`src/rtl/data_mem_arbiter_pkg.sv`:
```
// Shared types for the data memory arbiter: FSM states, priority encoding and
// default geometry.
package data_mem_arbiter_pkg;

    typedef enum logic {
        IDLE = 1'b0,
        VEC  = 1'b1
    } state_e;

    typedef enum logic {
        PRIO_S = 1'b0,
        PRIO_V = 1'b1
    } prio_e;

    localparam int N_DEFAULT     = 24;
    localparam int LANES_DEFAULT = 4;

endpackage

```
`src/rtl/data_mem_arbiter_if.sv`:
```
// Bundle of scalar requester, vector requester and memory signals, plus debug
// visibility of the arbiter FSM state and priority register.
interface data_mem_arbiter_if
    import data_mem_arbiter_pkg::*;
#(
    parameter int N     = N_DEFAULT,
    parameter int LANES = LANES_DEFAULT
);

    // Scalar requester
    logic               ReqS;
    logic               WeS;
    logic [N-1:0]       AddrS;
    logic [N-1:0]       WDataS;
    logic [N-1:0]       RDataS;
    logic               GntS;
    logic               StallS;

    // Vector requester: ReqV is held until the DoneV pulse, then may drop
    logic               ReqV;
    logic               WeV;
    logic [N-1:0]       AddrV;
    logic [LANES*N-1:0] WDataV;
    logic [LANES*N-1:0] RDataV;
    logic               DoneV;
    logic               BusyV;

    // Memory port; MemRData is combinational from MemAddr
    logic [N-1:0]       MemAddr;
    logic [N-1:0]       MemWData;
    logic               MemWE;
    logic [N-1:0]       MemRData;

    state_e             dbg_state;
    prio_e              dbg_prio;

    modport arb (
        input  ReqS, WeS, AddrS, WDataS,
        input  ReqV, WeV, AddrV, WDataV,
        input  MemRData,
        output RDataS, GntS, StallS,
        output RDataV, DoneV, BusyV,
        output MemAddr, MemWData, MemWE,
        output dbg_state, dbg_prio
    );

    modport requester (
        output ReqS, WeS, AddrS, WDataS,
        output ReqV, WeV, AddrV, WDataV,
        input  RDataS, GntS, StallS,
        input  RDataV, DoneV, BusyV
    );

    modport memory (
        input  MemAddr, MemWData, MemWE,
        output MemRData
    );

endinterface

```
`src/rtl/data_mem_arbiter_arb_rr2.sv`:
```
// Two-requester round-robin decision (scalar vs vector) with the priority
// register that remembers which side goes first on the next contention.
module arb_rr2
    import data_mem_arbiter_pkg::*;
(
    input  logic  clk_i,
    input  logic  rst_i,
    input  logic  en_i,
    input  logic  req_s_i,
    input  logic  req_v_i,
    output logic  gnt_s_o,
    output logic  gnt_v_o,
    output prio_e prio_o
);

    prio_e prio_q, prio_d;
    logic  gnt_s, gnt_v;

    always_comb begin
        gnt_s  = en_i & req_s_i & ~(req_v_i & (prio_q == PRIO_V));
        gnt_v  = en_i & req_v_i & (~req_s_i | (prio_q == PRIO_V));
        prio_d = prio_q;
        // A losing vector request earns priority; a winning one hands it back
        if (gnt_v) begin
            prio_d = PRIO_S;
        end else if (gnt_s && req_v_i) begin
            prio_d = PRIO_V;
        end
    end

    always_ff @(posedge clk_i) begin
        if (rst_i) begin
            prio_q <= PRIO_S;
        end else begin
            prio_q <= prio_d;
        end
    end

    assign gnt_s_o = gnt_s;
    assign gnt_v_o = gnt_v;
    assign prio_o  = prio_q;

endmodule

```
`src/rtl/data_mem_arbiter.sv`:
```
// Arbitrates one memory port between a single-cycle scalar requester and a
// multi-beat vector requester (LANES consecutive words per access).
module data_mem_arbiter
    import data_mem_arbiter_pkg::*;
#(
    parameter int N     = N_DEFAULT,
    parameter int LANES = LANES_DEFAULT
) (
    input  logic                clk,
    input  logic                rst,
    data_mem_arbiter_if.arb     bus_io
);

    localparam int            BW        = (LANES > 1) ? $clog2(LANES) : 1;
    localparam logic [BW-1:0] LAST_BEAT = BW'(LANES - 1);

    state_e             state_q, state_d;
    logic [BW-1:0]      beat_q, beat_d;
    logic [N-1:0]       base_q, base_d;
    logic               we_q, we_d;
    logic [LANES*N-1:0] wdata_q, wdata_d;
    logic [LANES*N-1:0] rdata_q, rdata_d;
    logic               done_q, done_d;

    logic               idle_en;
    logic               req_v_eff;
    logic               gnt_s, gnt_v;
    prio_e              prio;
    logic [N-1:0]       lane_wdata;

    // ReqV is still high in the DoneV cycle and must not restart a transfer
    assign idle_en   = (state_q == IDLE) && !rst;
    assign req_v_eff = bus_io.ReqV && !done_q;

    arb_rr2 u_arb (
        .clk_i   (clk),
        .rst_i   (rst),
        .en_i    (idle_en),
        .req_s_i (bus_io.ReqS),
        .req_v_i (req_v_eff),
        .gnt_s_o (gnt_s),
        .gnt_v_o (gnt_v),
        .prio_o  (prio)
    );

    always_comb begin
        lane_wdata = '0;
        for (int i = 0; i < LANES; i++) begin
            if (beat_q == BW'(i)) begin
                lane_wdata = wdata_q[i*N +: N];
            end
        end
    end

    always_comb begin
        bus_io.GntS     = gnt_s;
        bus_io.StallS   = bus_io.ReqS & ~gnt_s & ~rst;
        bus_io.BusyV    = (state_q == VEC) & ~rst;
        bus_io.DoneV    = done_q;
        bus_io.RDataV   = rdata_q;
        bus_io.RDataS   = '0;
        bus_io.MemAddr  = '0;
        bus_io.MemWData = '0;
        bus_io.MemWE    = 1'b0;
        bus_io.dbg_state = state_q;
        bus_io.dbg_prio  = prio;
        if (gnt_s) begin
            bus_io.MemAddr  = bus_io.AddrS;
            bus_io.MemWData = bus_io.WDataS;
            bus_io.MemWE    = bus_io.WeS;
            bus_io.RDataS   = bus_io.MemRData;
        end else if ((state_q == VEC) && !rst) begin
            bus_io.MemAddr  = base_q + N'(beat_q);
            bus_io.MemWData = lane_wdata;
            bus_io.MemWE    = we_q;
        end
    end

    always_comb begin
        state_d = state_q;
        beat_d  = beat_q;
        base_d  = base_q;
        we_d    = we_q;
        wdata_d = wdata_q;
        rdata_d = rdata_q;
        done_d  = 1'b0;
        case (state_q)
            IDLE: begin
                if (gnt_v) begin
                    state_d = VEC;
                    beat_d  = '0;
                    base_d  = bus_io.AddrV;
                    we_d    = bus_io.WeV;
                    wdata_d = bus_io.WDataV;
                end
            end
            VEC: begin
                beat_d = beat_q + 1'b1;
                if (!we_q) begin
                    for (int i = 0; i < LANES; i++) begin
                        if (beat_q == BW'(i)) begin
                            rdata_d[i*N +: N] = bus_io.MemRData;
                        end
                    end
                end
                if (beat_q == LAST_BEAT) begin
                    state_d = IDLE;
                    done_d  = 1'b1;
                end
            end
            default: state_d = IDLE;
        endcase
    end

    always_ff @(posedge clk) begin
        if (rst) begin
            state_q <= IDLE;
            beat_q  <= '0;
            base_q  <= '0;
            we_q    <= 1'b0;
            wdata_q <= '0;
            rdata_q <= '0;
            done_q  <= 1'b0;
        end else begin
            state_q <= state_d;
            beat_q  <= beat_d;
            base_q  <= base_d;
            we_q    <= we_d;
            wdata_q <= wdata_d;
            rdata_q <= rdata_d;
            done_q  <= done_d;
        end
    end

endmodule

```
`src/flat_wrapper.sv`:
```
// flat-port wrapper written by rule: the top's interface ports become plain ports
module data_mem_arbiter_flat import data_mem_arbiter_pkg::*;
#(
    parameter int N     = N_DEFAULT,
    parameter int LANES = LANES_DEFAULT
)
  (clk, rst, bus_io_ReqS, bus_io_WeS, bus_io_AddrS, bus_io_WDataS, bus_io_ReqV, bus_io_WeV, bus_io_AddrV, bus_io_WDataV, bus_io_MemRData, bus_io_RDataS, bus_io_GntS, bus_io_StallS, bus_io_RDataV, bus_io_DoneV, bus_io_BusyV, bus_io_MemAddr, bus_io_MemWData, bus_io_MemWE, bus_io_dbg_state, bus_io_dbg_prio);
  data_mem_arbiter_if #(.N(N), .LANES(LANES)) bus_io_i ();
  input  logic clk;
  input  logic rst;
  input wire logic [$bits(bus_io_i.ReqS)-1:0] bus_io_ReqS;
  input wire logic [$bits(bus_io_i.WeS)-1:0] bus_io_WeS;
  input wire logic [$bits(bus_io_i.AddrS)-1:0] bus_io_AddrS;
  input wire logic [$bits(bus_io_i.WDataS)-1:0] bus_io_WDataS;
  input wire logic [$bits(bus_io_i.ReqV)-1:0] bus_io_ReqV;
  input wire logic [$bits(bus_io_i.WeV)-1:0] bus_io_WeV;
  input wire logic [$bits(bus_io_i.AddrV)-1:0] bus_io_AddrV;
  input wire logic [$bits(bus_io_i.WDataV)-1:0] bus_io_WDataV;
  input wire logic [$bits(bus_io_i.MemRData)-1:0] bus_io_MemRData;
  output wire logic [$bits(bus_io_i.RDataS)-1:0] bus_io_RDataS;
  output wire logic [$bits(bus_io_i.GntS)-1:0] bus_io_GntS;
  output wire logic [$bits(bus_io_i.StallS)-1:0] bus_io_StallS;
  output wire logic [$bits(bus_io_i.RDataV)-1:0] bus_io_RDataV;
  output wire logic [$bits(bus_io_i.DoneV)-1:0] bus_io_DoneV;
  output wire logic [$bits(bus_io_i.BusyV)-1:0] bus_io_BusyV;
  output wire logic [$bits(bus_io_i.MemAddr)-1:0] bus_io_MemAddr;
  output wire logic [$bits(bus_io_i.MemWData)-1:0] bus_io_MemWData;
  output wire logic [$bits(bus_io_i.MemWE)-1:0] bus_io_MemWE;
  output wire logic [$bits(bus_io_i.dbg_state)-1:0] bus_io_dbg_state;
  output wire logic [$bits(bus_io_i.dbg_prio)-1:0] bus_io_dbg_prio;
  assign bus_io_i.ReqS = bus_io_ReqS;
  assign bus_io_i.WeS = bus_io_WeS;
  assign bus_io_i.AddrS = bus_io_AddrS;
  assign bus_io_i.WDataS = bus_io_WDataS;
  assign bus_io_i.ReqV = bus_io_ReqV;
  assign bus_io_i.WeV = bus_io_WeV;
  assign bus_io_i.AddrV = bus_io_AddrV;
  assign bus_io_i.WDataV = bus_io_WDataV;
  assign bus_io_i.MemRData = bus_io_MemRData;
  assign bus_io_RDataS = bus_io_i.RDataS;
  assign bus_io_GntS = bus_io_i.GntS;
  assign bus_io_StallS = bus_io_i.StallS;
  assign bus_io_RDataV = bus_io_i.RDataV;
  assign bus_io_DoneV = bus_io_i.DoneV;
  assign bus_io_BusyV = bus_io_i.BusyV;
  assign bus_io_MemAddr = bus_io_i.MemAddr;
  assign bus_io_MemWData = bus_io_i.MemWData;
  assign bus_io_MemWE = bus_io_i.MemWE;
  assign bus_io_dbg_state = bus_io_i.dbg_state;
  assign bus_io_dbg_prio = bus_io_i.dbg_prio;
  data_mem_arbiter #(.N(N), .LANES(LANES)) u_core (.clk(clk), .rst(rst), .bus_io(bus_io_i));
endmodule
```
`config.mk`:
```
export PLATFORM = ihp-sg13g2
export DESIGN_NAME = data_mem_arbiter_flat
export DESIGN_NICKNAME = d
export VERILOG_FILES = /design/src/rtl/data_mem_arbiter_pkg.sv /design/src/rtl/data_mem_arbiter_if.sv /design/src/rtl/data_mem_arbiter_arb_rr2.sv /design/src/rtl/data_mem_arbiter.sv /design/src/flat_wrapper.sv
export SDC_FILE = /design/constraint.sdc
export NUM_CORES = 1
export LEC_CHECK = 0
export BUFFER_PORTS_ARGS = -buffer_cell sg13g2_buf_2
export CORE_MARGIN = 17
export CORE_UTILIZATION = 35
export CTS_BUF_LIST = sg13g2_buf_8
export DETAILED_ROUTE_END_ITERATION = 10
export PLACE_DENSITY = 0.69
export SETUP_SLACK_MARGIN = 0.5
export SKIP_LAST_GASP = 1
export SLEW_MARGIN = 20
export SYNTH_ARGS = -nofsm -noshare
export SYNTH_HDL_FRONTEND = slang
export SYNTH_SLANG_ARGS = --single-unit
```
`constraint.sdc`:
```
create_clock -name clk -period 1.1 [get_ports clk]
set_input_delay 0.055 -clock clk [delete_from_list [all_inputs] [get_ports clk]]
set_output_delay 0.055 -clock clk [all_outputs]
set_load 0.05 [all_outputs]
```
After elaboration in Yosys (flattened, before gate mapping):

Index checks and enable logic that the tools add are counted.

* register bits: 222

* add/subtract/negate cells: 2
* eq/ne operators: 4
* multiplexer cells: 17
* bitwise gates (word level): 15
* reduce and logical (&&, ||, !) cells: 14

Operator list (count)
* 24-bit 2-to-1 mux: 9
* 24-bit by 2-bit adder with 24-bit output: 1
* 3-bit AND reduction: 4
* 1-bit bitwise AND: 8
* 1-bit NOT: 6
* 1-bit 2-to-1 mux: 5
* 2-bit equality test (second input constant): 2
* 1-bit logical AND: 4
* 2-bit case mux with 2 select lines: 1
* 2-bit OR reduction: 2
* 2-bit by 1-bit adder with 2-bit output (second input constant): 1
* 2-bit by 1-bit equality test with 1-bit output (second input constant): 1
* 1-bit zero test: 2
* 2-bit zero test: 1
* 2-bit 2-to-1 mux: 1
* 2-bit by 1-bit inequality test with 1-bit output (second input constant): 1
* 1-bit case mux with 2 select lines: 1
* 2-bit AND reduction: 1
* 1-bit bitwise OR: 1

Longest topological paths before layout:

Gate-level depths: netlist of the first run.

* word-level depth: 8
* mapped depth: 8
* mapped depth without buffers: 5

Cells and area by module:

From an unflattened synthesis of the first run, not the netlist that was laid out.

* cell total of the unflattened synthesis: 1239
* area, all modules: 20265.8 um^2

Modules (own cells, without submodules)
* data_mem_arbiter: instances 1, cells each 1229, area each 20126.1 um^2, seq. area each 10826.5 um^2
* arb_rr2: instances 1, cells each 10, area each 139.7 um^2, seq. area each 49.0 um^2

Least setup slack after synthesis of the first run:

OpenSTA, ideal clock, no wires.

* path kind: register to output
* start: register u_core.state_q (netlist: u_core.bus_io.dbg_state)
* end: output bus_io_StallS
* arrival time: 1.475 ns
* data required time: 1.045 ns
* setup slack: -0.430 ns
* cell stages (with the launch flop): 8
* path through: dfrbpq_1 -> buf_4 -> inv_1 -> and4_1 -> buf_2 -> buf_4 -> buf_2 -> nor3_1

* longest elaborated chain between the ends: 7

RTL lines
* from (decl): RTL line data_mem_arbiter.sv:17 `state_e state_q, state_d;`
* from (signal assigned): RTL line data_mem_arbiter.sv:125 `state_q <= state_d;`
* 1-bit NOT (no line)
* 1-bit logical AND: RTL line data_mem_arbiter.sv:32 `assign idle_en = (state_q == IDLE) && !rst;`
* 1-bit bitwise AND (2 in a row): RTL line data_mem_arbiter_arb_rr2.sv:20 `gnt_s = en_i & req_s_i & ~(req_v_i & (prio_q == PRIO_V));`
* net bus_io_GntS: RTL line flat_wrapper.sv:21 `output wire logic [$bits(bus_io_i.GntS)-1:0] bus_io_GntS;`
* 1-bit NOT: RTL line data_mem_arbiter.sv:57 `bus_io.StallS = bus_io.ReqS & ~gnt_s & ~rst;`
* 1-bit bitwise AND (2 in a row): RTL line data_mem_arbiter.sv:57
* to (decl): RTL line flat_wrapper.sv:22 `output wire logic [$bits(bus_io_i.StallS)-1:0] bus_io_StallS;`

The timed path passes the listed nets, and every way through them passes these cells.

Worst setup path in the final report of the first run:

* start: register u_core.beat_q[0]
* end: output bus_io_MemAddr[2]

* longest elaborated chain between the ends: 3

RTL lines
* from (decl): RTL line data_mem_arbiter.sv:18 `logic [BW-1:0] beat_q, beat_d;`
* from (signal assigned): RTL line data_mem_arbiter.sv:126 `beat_q <= beat_d;`
* 24-bit by 2-bit adder with 24-bit output: RTL line data_mem_arbiter.sv:73 `bus_io.MemAddr = base_q + N'(beat_q);`
* 24-bit 2-to-1 mux: RTL line data_mem_arbiter.sv:72 `end else if ((state_q == VEC) && !rst) begin`
* 24-bit 2-to-1 mux: RTL line data_mem_arbiter.sv:67 `if (gnt_s) begin`
* to (decl): RTL line flat_wrapper.sv:26 `output wire logic [$bits(bus_io_i.MemAddr)-1:0] bus_io_MemAddr;`

Every way passes these cells.

==> flow_metrics.env, run 1 <==
export IMPL_drt_iter0_markers=1315
export IMPL_cts_sinks=222
export IMPL_syn_avg_cell_area_um2=16.24
export IMPL_grt_overflow=0
export IMPL_routed_wl_metal4_um=6709
export IMPL_startpoint_type="flop"
export IMPL_nNetsFinal=2560
export IMPL_ys_seq_elements=222
export IMPL_criticalPathCategory="reg2out"
export IMPL_path_clk_slew_ps=40
export IMPL_grt_max_degree=9
export IMPL_viasPerCell=5.939
export IMPL_reg2reg_depth=15
export IMPL_placed_area_um2=27640
export IMPL_root_buffer="buf_8"
export IMPL_whs_ps=36.83
export IMPL_synth_top_flop_cell="dfrbpq_1"
export IMPL_crit_arrival_ps=1450
export IMPL_gp_congestion=0.5987
export IMPL_wl_metal3_um=30650
export IMPL_grt_pass1_vias=13050
export IMPL_min_delay_path_class="in2reg"
export IMPL_hold_depth=3
export IMPL_yosys_top_cells_area="dfrbpq_1 (52%), nand2_1 (16%), o21ai_1 (6.3%)"
export IMPL_crit_path_max_incr_delay_ps=230
export IMPL_syn_cell_area_um2=20730
export IMPL_synth_most_common_cell="nand2_1"
export IMPL_worst_slew_pin_transition_ps=274.9
export IMPL_powerDensity_nw_per_um2=504.8
export IMPL_cp_required_ps=1040
export IMPL_yosysWarnings=1
export IMPL_antenna_left=0
export IMPL_post_drt_wl_per_cell_um=33.68
export IMPL_tapCellCount=0
export IMPL_cts_tree="built"
export IMPL_rows=63
export IMPL_status="finished, violations left"
export IMPL_vias=14030
export IMPL_fin_cells=2362
export IMPL_end_kind="primary output"
export IMPL_dieHeight_um=277.4
export IMPL_cts_buffer_depth=3
export IMPL_synth_top_area_cell="dfrbpq_1"
export IMPL_place_hpwl_um=44200
export IMPL_crit_family="compound AO/OA/AOI/OAI gates"
export IMPL_grtUsageTotal=0.1133
export IMPL_drv_cap=0
export IMPL_yosysTopAreaCellShare=0.5247
export IMPL_final_max_slew_viol_count=0
export IMPL_drt_wl_total_um=79550
export IMPL_io_buffers=372
export IMPL_ir_drop_uv=10160
export IMPL_setup_viol=292
export IMPL_multiInputGateArea_um2=9899
export IMPL_placedCellCount=1967
export IMPL_p_leak_uw=1.694
export IMPL_design_area_um2=39670
export IMPL_start_util=0.3584
export IMPL_rsz0062_at_grt="true"
export IMPL_hold_start="bus_io_MemRData[4]"
export IMPL_synth_cells=1276
export IMPL_slowest_stage="o21ai_1"
export IMPL_nFillCells=2229
export IMPL_fanout_violations=0
export IMPL_crit_fanout=4
export IMPL_metal2Wirelength_um=42190
export IMPL_path_cells="and3_1 > buf_1 > buf_1 > o21ai_1 > xnor2_1 > o21ai_1 > buf_4"
export IMPL_antennaDiodeCount=0
export IMPL_timing_fmax_mhz=663.6
export IMPL_finalCritPeriodShare=1.370
export IMPL_die_w_um=277.4
export IMPL_finClkSkew_ps=12.89
export IMPL_violations="negative setup slack"
export IMPL_slew_headroom=0.8904
export IMPL_yosysSeqAreaShare=0.5247
export IMPL_fp_coreArea_um2=57840
export IMPL_final_hold_viol_count=0
export IMPL_cp_num_buf_inv=3
export IMPL_seqCellArea_um2=11060
export IMPL_drive_above_1_share=0.4674
export IMPL_ys_types=35
export IMPL_rrSetupSlack_ps=-250
export IMPL_hold_end="u_core.bus_io.RDataV[52]"
export IMPL_first_pass_iters=7
export IMPL_antenna_found_initial=0
export IMPL_area_delta_synth_final_pct=91.40
export IMPL_fin_ws_ps=-407.0
export IMPL_grt_pass1_wl_um=101300
export IMPL_clk_latency_ps=280
export IMPL_reg2reg_to="u_core.bus_io.dbg_state"
export IMPL_cts_made_buffers=33
export IMPL_r2r_start="u_core.bus_io.dbg_state"
export IMPL_route_detailed_drc=0
export IMPL_dieArea_um2=76930
export IMPL_h_tree_depth=2
export IMPL_fin_crit_ps=1507
export IMPL_synth_common_cells="nand2_1 (456), dfrbpq_1 (222), o21ai_1 (144)"
export IMPL_ios=373
-- worst max-delay path by stage --
| stage | to | startpoint | slack (ps) | cells after the start |
|---|---|---|---|---|
| 2_1_floorplan | bus_io_MemAddr[22] | u_core.base_q[5] | -270 | 8 |
| 5_1_grt | bus_io_MemAddr[2] | u_core.beat_q[0] | -490 | 7 |
| 4_1_cts | bus_io_MemAddr[17] | u_core.base_q[8] | -300 | 6 |
| 3_3_place_gp | u_core.base_q[7] | u_core.bus_io.DoneV | -30 | 7 |
| 3_5_place_dp | u_core.base_q[7] | u_core.bus_io.DoneV | -90 | 7 |
| 6_report | bus_io_MemAddr[2] | u_core.beat_q[0] | -410 | 7 |
-- layer usage --
metal | track usage | share of wire
Metal2 | 0.2950 | 0.53
Metal3 | 0.1637 | 0.39
Metal4 | 0.009278 | 0.084
Metal5 | 0 | 0
-- cells by family after synthesis --
family	synth area share
compound gates	0.1274
xor+xnor	0.004202
buf+inv	0.06872
flops	0.5247
mux	0.04412
other cells	0.0003502
simple gates	0.2305
-- worst register-to-register path, stage delays in order (launching register included) --
cell	delay, ps
dfrbpq_2	210
nand2b_2	90
buf_1	80
buf_1	60
buf_1	70
buf_1	60
buf_1	60
buf_1	60
buf_1	70
buf_1	70
buf_1	60
buf_1	70
buf_1	70
buf_1	70
a21oi_2	60
or2_1	70
-- layout by cell type, fill, tap and decap left out, types with 7 or more instances in the layout --
| cell type | instances |
|---|---|
| nand2_2 | 256 |
| buf_8 | 247 |
| buf_2 | 224 |
| tiehi | 222 |
| buf_1 | 219 |
| nand2_1 | 200 |
| dlygate4sd3_1 | 169 |
| o21ai_1 | 144 |
| dfrbpq_1 | 119 |
| dfrbpq_2 | 103 |
| buf_16 | 94 |
| a21oi_2 | 86 |
| a22oi_1 | 34 |
| inv_2 | 27 |
| buf_4 | 26 |
| nand3_1 | 25 |
| mux4_1 | 24 |
| and2_2 | 24 |
| and2_1 | 21 |
| or4_1 | 17 |
| a21oi_1 | 16 |
| and3_1 | 7 |
-- area by class of cell --
| cell class | instances | area share |
|---|---|---|
| Sequential cell | 222 | 0.2788 |
| Inverter | 32 | 0.006082 |
| Clock inverter | 2 | 0.0002744 |
| Timing Repair Buffer | 946 | 0.4051 |
| Multi-Input combinational cell | 905 | 0.2495 |
| Clock buffer | 33 | 0.01962 |
| Tie cell | 222 | 0.04061 |
-- flip-flops by register name, indices dropped and copies added, names as in the netlist --
name	flops
u_core.bus_io.RDataV	96
u_core.wdata_q	96
u_core.base_q	24
u_core.beat_q	2
u_core.bus_io.DoneV	1
u_core.bus_io.dbg_state	1
u_core.u_arb.prio_o	1
u_core.we_q	1
-- what timing repair did --
item / 4_1_cts / 5_1_grt
pin swaps: 94 / 79
setup endpoints to repair: 397 / 397
gates resized for setup: 587 / 325
endpoints found under the hold margin: 176 / 2
hold buffers: 164 / 5
setup buffers: 107 / 84
-- metrics by stage --
| stage | TNS (ps) | worst slack (ps) | total power, µW | utilization |
|---|---|---|---|---|
| CTS | -23750 | -301.0 | 19320 | 0.6330 |
| finish | -33830 | -407.0 | 20030 | 0.6859 |
| global placement | -232.2 | -29.45 | 13860 | 0.4778 |
| detailed placement | -2916 | -87.32 | 13890 | 0.4779 |
| floorplan | -2307 | -270.1 | 13210 | - |
| global route | -56130 | -490.0 | 20480 | 0.6859 |
-- power by group --
group | switching, µW | internal (µW)
logic | 1820 | 2260
registers | 176 | 11400
clock network | 2140 | 2220
No activity file was read; power rests on OpenSTA's default activity.
==> run 2, diff against run 1 <==
--- a/config.mk
+++ b/config.mk
@@ -5,7 +5,7 @@
 export SDC_FILE = /design/constraint.sdc
 export NUM_CORES = 1
 export LEC_CHECK = 0
-export BUFFER_PORTS_ARGS = -buffer_cell sg13g2_buf_2
+export BUFFER_PORTS_ARGS = -buffer_cell sg13g2_buf_4
 export CORE_MARGIN = 17
 export CORE_UTILIZATION = 35
 export CTS_BUF_LIST = sg13g2_buf_8
==> run 2 against run 1 <==
  * The flow still finishes with violations (negative setup slack)
  * Fmax up 2.7%
  * Worst hold slack improved by 49 ps
  * Critical path depth up 2
  * Die area stayed put
  * Flip-flop and latch count stayed put
  * Setup slack better by 40 ps
  * Design area fell by 3.7%
  * Sequential power is essentially flat
  * Routed wire length fell by 16%
  * Clock-buffer cell count did not move
  * Non-clock buffer count down 129
  * Critical path type unchanged
  * Critical endpoint is now bus_io_MemWData[7]
==> flow_metrics.env, run 2 (same netlist as run 1, synthesis figures left out) <==
export IMPL_antennaDiodeCount=0
export IMPL_antenna_left=0
export IMPL_ir_drop_uv=20020
export IMPL_swShare=0.1968
export IMPL_vias=12260
export IMPL_worst_slew_pin_transition_ps=236.9
export IMPL_tapCellCount=0
export IMPL_cts_buffer_depth=3
export IMPL_p_leak_uw=1.703
export IMPL_grt_pass1_wl_um=92030
export IMPL_layout_common_cells="buf_4 (327), nand2_2 (254), tiehi (222), dfrbpq_1 (212), nand2_1 (202)"
export IMPL_final_hold_viol_count=0
export IMPL_post_drt_wl_per_cell_um=29.89
export IMPL_rows=63
export IMPL_gp_congestion=0.5944
export IMPL_place_hpwl_um=45920
export IMPL_cp_num_buf_inv=7
export IMPL_crit_path_max_incr_delay_ps=230
export IMPL_timing_fmax_mhz=681.8
export IMPL_pre_cts_ws_ps=-182.0
export IMPL_fin_crit_ps=1467
export IMPL_grt_overflow=0
export IMPL_drv_cap=0
export IMPL_nNetsFinal=2431
export IMPL_tns_ps=-31250
export IMPL_p_total_uw=19710
export IMPL_drt_iter0_markers=683
export IMPL_critical_path_cell_count=9
export IMPL_area_delta_synth_final_pct=84.36
export IMPL_reg2reg_depth=11
export IMPL_dieArea_um2=76930
export IMPL_io_buffers=372
export IMPL_h_tree_depth=2
export IMPL_finClkSkew_ps=11.02
export IMPL_route_detailed_drc=0
export IMPL_dieHeight_um=277.4
export IMPL_antenna_found_initial=0
export IMPL_first_pass_iters=5
export IMPL_crit_family="buffers and inverters"
export IMPL_drive_above_1_share=0.4407
export IMPL_crit_path_frequent_cell="buf_16"
export IMPL_clk_latency_ps=280
export IMPL_grt_max_degree=9
export IMPL_cts_sinks=222
export IMPL_clockPowerShare=0.215
export IMPL_rsz0062_at_grt="true"
export IMPL_slowest_stage="mux4_1"
export IMPL_cp_required_ps=1040
export IMPL_ios=373
export IMPL_power_frac_seq=0.586
export IMPL_cts_tree="built"
export IMPL_grtUsageTotal=0.1020
export IMPL_hold_depth=3
export IMPL_slew_headroom=0.9055
export IMPL_finalCritPeriodShare=1.333
export IMPL_fin_cells=2233
export IMPL_netSwitchingPower_uw=3878
export IMPL_p_int_uw=15830
export IMPL_start_util=0.3584
export IMPL_root_buffer="buf_8"
export IMPL_startpoint_type="flop"
export IMPL_cts_made_buffers=33
export IMPL_setup_viol=269
export IMPL_status="finished, violations left"
export IMPL_final_max_slew_viol_count=0
export IMPL_grt_pass1_vias=12300
export IMPL_violations="negative setup slack"
export IMPL_fin_ws_ps=-366.8
export IMPL_crit_arrival_ps=1410
export IMPL_criticalPathCategory="reg2out"
export IMPL_final_common_cell="buf_4"
export IMPL_viasPerCell=5.490
export IMPL_power_frac_comb=0.199
export IMPL_fanout_violations=0
export IMPL_crit_fanout=6
export IMPL_min_delay_path_class="in2reg"
export IMPL_die_w_um=277.4
export IMPL_path_cells="buf_2 > buf_8 > buf_16 > buf_16 > buf_16 > mux4_1 > a22oi_1 > inv_2 > buf_8"
export IMPL_end_kind="primary output"
export IMPL_placedCellCount=1967
export IMPL_fp_coreArea_um2=57840
export IMPL_path_clk_slew_ps=40
export IMPL_drt_wl_total_um=66750
export IMPL_powerDensity_nw_per_um2=515.8
[run 2: changes by cell type in the layout (fill, tap and decap cells not counted), sizes merged]
cell / before / now
buf: 810 / 704
dlygate4sd3: 169 / 146
[run 2: cell type report]
type                       instances  area (µm²)
fill                            2521       19630
timing repair buffer             817       14900
sequential                       222       10890
multi-input combinational        905        9789
tie                              222        1611
clock buffer                      33       778.4
inverter                          32       234.1
clock inverter                     2       10.89
[run 2: worst paths after layout]
| check | start | end | slack [ps] |
|---|---|---|---|
| setup / recovery | u_core.beat_q[0] | bus_io_MemWData[7] | -370 |
| hold / removal | rst | u_core.bus_io.RDataV[76] | 90 |
| setup reg to reg | u_core.beat_q[0] | u_core.bus_io.RDataV[60] | -160 |
| hold reg to reg | u_core.wdata_q[88] | u_core.wdata_q[88] | 300 |
[run 2: stage by stage]
step	util	hold WS, ps	area [µm²]
2_1_floorplan	-	147.7	24530
5_1_grt	0.6607	65.12	38210
6_report	0.6607	85.53	38210
3_5_place_dp	0.5154	218.4	29810
4_1_cts	0.6124	53.57	35420
3_3_place_gp	0.5153	215.0	29800
[run 2: power by group through the flow]
stage	clock network [µW]	registers (µW)	logic, µW
finish	4240	11500	3930
global route	4590	11600	4110
CTS	4280	11500	3370
detailed placement	0	11600	2540
global placement	0	11600	2510
floorplan	0	11700	1490
[run 2: routing by layer]
| layer | vias up | global-route usage | routed length, µm |
|---|---|---|---|
| Metal1 | 6178 | - | - |
| Metal2 | 5750 | 0.2491 | 36050 |
| Metal3 | 332 | 0.1664 | 28710 |
| Metal4 | 0 | 0.0007825 | 1995 |
| Metal5 | - | 0 | 0 |
[run 2: worst reg2reg max path: stages (launching register included)]
cell and delay, ps:
dfrbpq_2 190, buf_2 80, buf_8 70, buf_16 80
buf_8 70, buf_8 70, nand2b_2 130, or2_1 160
buf_8 100, buf_16 80, nand2_2 40, a21oi_2 50
[run 2: timing repair]
item                                    4_1_cts  5_1_grt
resized for setup                           214      256
hold endpoints to repair                    220        0
endpoints found under the setup margin      397      397
pin swaps                                    36      109
setup buffers                                44       41
hold buffers                                146        0
==> run 3, diff against run 2 <==
--- a/config.mk
+++ b/config.mk
@@ -6,11 +6,12 @@
 export NUM_CORES = 1
 export LEC_CHECK = 0
 export BUFFER_PORTS_ARGS = -buffer_cell sg13g2_buf_4
-export CORE_MARGIN = 17
+export CORE_MARGIN = 20
 export CORE_UTILIZATION = 35
 export CTS_BUF_LIST = sg13g2_buf_8
+export CTS_CLUSTER_SIZE = 5
 export DETAILED_ROUTE_END_ITERATION = 10
-export PLACE_DENSITY = 0.69
+export PLACE_DENSITY_LB_ADDON = 0.25
 export SETUP_SLACK_MARGIN = 0.5
 export SKIP_LAST_GASP = 1
 export SLEW_MARGIN = 20
==> run 3 against run 2 <==
  * The run still ends with negative setup slack unresolved
  * Critical path depth down 2
  * Setup slack lost 13 ps
  * Via count rose by 3.0%
  * Clock skew rose by 0.57 ps
  * Die area is 4.4% higher
  * Cell count rose by 4.7%
  * Flip-flop and latch count did not move
  * Sequential share of layout area shrank 1.3 points
  * Clock-buffer cell count up 25
  * Combinational power up 4%
  * Non-clock buffer count is 78 higher
==> flow_metrics.env, run 3 (same netlist as run 1, synthesis figures left out) <==
export IMPL_hold_depth=3
export IMPL_root_buffer="buf_8"
export IMPL_crit_fanout=7
export IMPL_startpoint_type="flop"
export IMPL_first_pass_iters=5
export IMPL_power_frac_seq=0.527
export IMPL_reg2reg_depth=11
export IMPL_crit_arrival_ps=1420
export IMPL_clk_latency_ps=290
export IMPL_die_w_um=283.4
export IMPL_drt_wl_total_um=68840
export IMPL_fin_crit_ps=1480
export IMPL_swShare=0.1967
export IMPL_multiInputGateArea_um2=9763
export IMPL_rrSetupSlack_ps=-150
export IMPL_p_leak_uw=1.629
export IMPL_ios=373
export IMPL_grt_pass1_vias=12800
export IMPL_rows=63
export IMPL_grt_busiest_layer="Metal2"
export IMPL_reg2reg_to="u_core.wdata_q[63]"
export IMPL_dieArea_um2=80290
export IMPL_seqCellArea_um2=11070
export IMPL_status="finished, violations left"
export IMPL_vias=12630
export IMPL_finalCritPeriodShare=1.345
export IMPL_end_kind="primary output"
export IMPL_place_hpwl_um=46130
export IMPL_tapCellCount=0
export IMPL_hold_start="rst"
export IMPL_grt_max_degree=9
export IMPL_viasPerCell=5.398
export IMPL_nNetsFinal=2530
export IMPL_netSwitchingPower_uw=4330
export IMPL_crit_path_max_incr_delay_ps=190
export IMPL_antenna_left=0
export IMPL_violations="negative setup slack"
export IMPL_path_cells="and4_1 > nand4_1 > buf_4 > buf_2 > o21ai_1 > nand3_1 > buf_8"
export IMPL_worst_slew_pin_transition_ps=251.1
export IMPL_cts_sinks=222
export IMPL_final_common_cell="nand2_2"
export IMPL_dieHeight_um=283.4
export IMPL_cts_buffer_depth=3
export IMPL_area_delta_synth_final_pct=96.44
export IMPL_grt_use_metal4=0.001819
export IMPL_cts_tree="built"
export IMPL_placed_area_um2=29780
export IMPL_ir_drop_uv=18300
export IMPL_design_area_um2=40720
export IMPL_layout_common_cells="nand2_2 (278), buf_8 (273), tiehi (222), buf_4 (220), buf_1 (198)"
export IMPL_fin_ws_ps=-379.9
export IMPL_h_tree_depth=3
export IMPL_grt_use_metal2=0.2580
export IMPL_final_max_slew_viol_count=0
export IMPL_grt_pass1_wl_um=96350
export IMPL_final_hold_viol_count=0
export IMPL_criticalPathCategory="reg2out"
export IMPL_drv_cap=0
export IMPL_r2r_start="u_core.bus_io.DoneV"
export IMPL_start_util=0.3584
export IMPL_timing_fmax_mhz=675.7
export IMPL_slowest_stage="dfrbpq_2"
export IMPL_min_delay_path_class="in2reg"
export IMPL_whs_ps=38.19
export IMPL_fp_coreArea_um2=57840
export IMPL_pre_cts_ws_ps=-287.5
export IMPL_nFillCells=2341
export IMPL_hold_end="u_core.bus_io.RDataV[78]"
export IMPL_io_buffers=372
export IMPL_cp_required_ps=1040
export IMPL_grt_overflow=0
export IMPL_drive_above_1_share=0.4741
export IMPL_rsz0062_at_grt="true"
export IMPL_powerDensity_nw_per_um2=540.5
export IMPL_path_clk_slew_ps=30
export IMPL_fanout_violations=0
export IMPL_clockPowerShare=0.288
export IMPL_metal3_usage=0.1634
export IMPL_antennaDiodeCount=0
export IMPL_grtUsageTotal=0.1033
export IMPL_drt_iter0_markers=699
export IMPL_power_frac_comb=0.185
export IMPL_post_drt_wl_per_cell_um=29.43
export IMPL_finClkSkew_ps=11.59
export IMPL_cts_made_buffers=54
export IMPL_p_int_uw=17680
export IMPL_gp_congestion=0.5916
export IMPL_antenna_found_initial=0
export IMPL_slew_headroom=0.8998
export IMPL_setup_viol=295
export IMPL_route_detailed_drc=0
-- run 3: cell count changes in the layout (fill, tap and decap cells not counted), moves of 4 or more --
cell / delta
buf_16: +6
buf_1: +78
buf_8: +130
nand2b_2: -4
nand2_1: -24
dfrbpq_2: +96
a21oi_2: -15
dfrbpq_1: -96
nand2_2: +24
buf_4: -107
nand2b_1: +4
a21oi_1: +15
buf_2: -4
-- run 3: worst max-delay path, delay by kind of cell, from the launching register on --
kind	cells	cell delay, ps
AOI/OAI and AO/OA	1	80
buffers and inverters	3	360
DFF	1	190
and+or+nand+nor	3	490
-- run 3: timing repair --
action | in CTS | in global routing
pin swaps | 157 | 43
setup endpoints to repair | 397 | 397
setup buffers | 61 | 97
cloned | 0 | 0
hold endpoints to repair | 220 | 0
hold buffers | 146 | 0
resized for setup | 464 | 244
-- run 3: worst max-delay path by stage --
| stage | slack [ps] | to | startpoint | depth (start not counted) |
|---|---|---|---|---|
| 2_1_floorplan | -270 | bus_io_MemAddr[22] | u_core.base_q[5] | 8 |
| 3_3_place_gp | -20 | u_core.wdata_q[38] | u_core.bus_io.DoneV | 7 |
| 3_5_place_dp | -290 | u_core.wdata_q[40] | u_core.bus_io.DoneV | 9 |
| 4_1_cts | -370 | bus_io_MemAddr[19] | u_core.base_q[4] | 7 |
| 5_1_grt | -490 | bus_io_MemAddr[19] | u_core.base_q[8] | 7 |
| 6_report | -380 | bus_io_MemAddr[18] | u_core.base_q[8] | 7 |
-- run 3: metal layers --
layer   part of all wire  vias to the layer above  wire length [µm]
Metal5           0.00019                        -                13
Metal4             0.026                        2              1822
Metal3              0.42                      266             28860
Metal2              0.55                     5968             38150
Metal1                 -                     6389                 -
-- run 3: power groups by stage --
stage                     registers (µW)  logic (µW)  clock network (µW)
after global placement             11600        2500                   0
after CTS                          11600        3720                6360
final                              11600        4080                6330
after floorplan                    11700        1490                   0
after detailed placement           11600        2530                   0
after global routing               11600        4270                6730
-- run 3: layout make-up --
| type | count | area share |
|---|---|---|
| Clock buffer | 58 | 0.03360 |
| Clock inverter | 5 | 0.0006684 |
| Inverter | 32 | 0.006328 |
| Multi-Input combinational cell | 905 | 0.2398 |
| Sequential cell | 222 | 0.2718 |
| Tie cell | 222 | 0.03957 |
| Timing Repair Buffer | 895 | 0.4082 |
-- run 3: per-stage QoR --
step | TNS, ps | utilization | instances | total power, µW
final | -35730 | 0.7040 | 2339 | 22010
after global routing | -56650 | 0.7040 | 2339 | 22620
after CTS | -21560 | 0.6619 | 2242 | 21630
after detailed placement | -5334 | 0.5149 | 1972 | 14180
after global placement | -121.4 | 0.5143 | 1967 | 14140
after floorplan | -2307 | - | 1497 | 13210
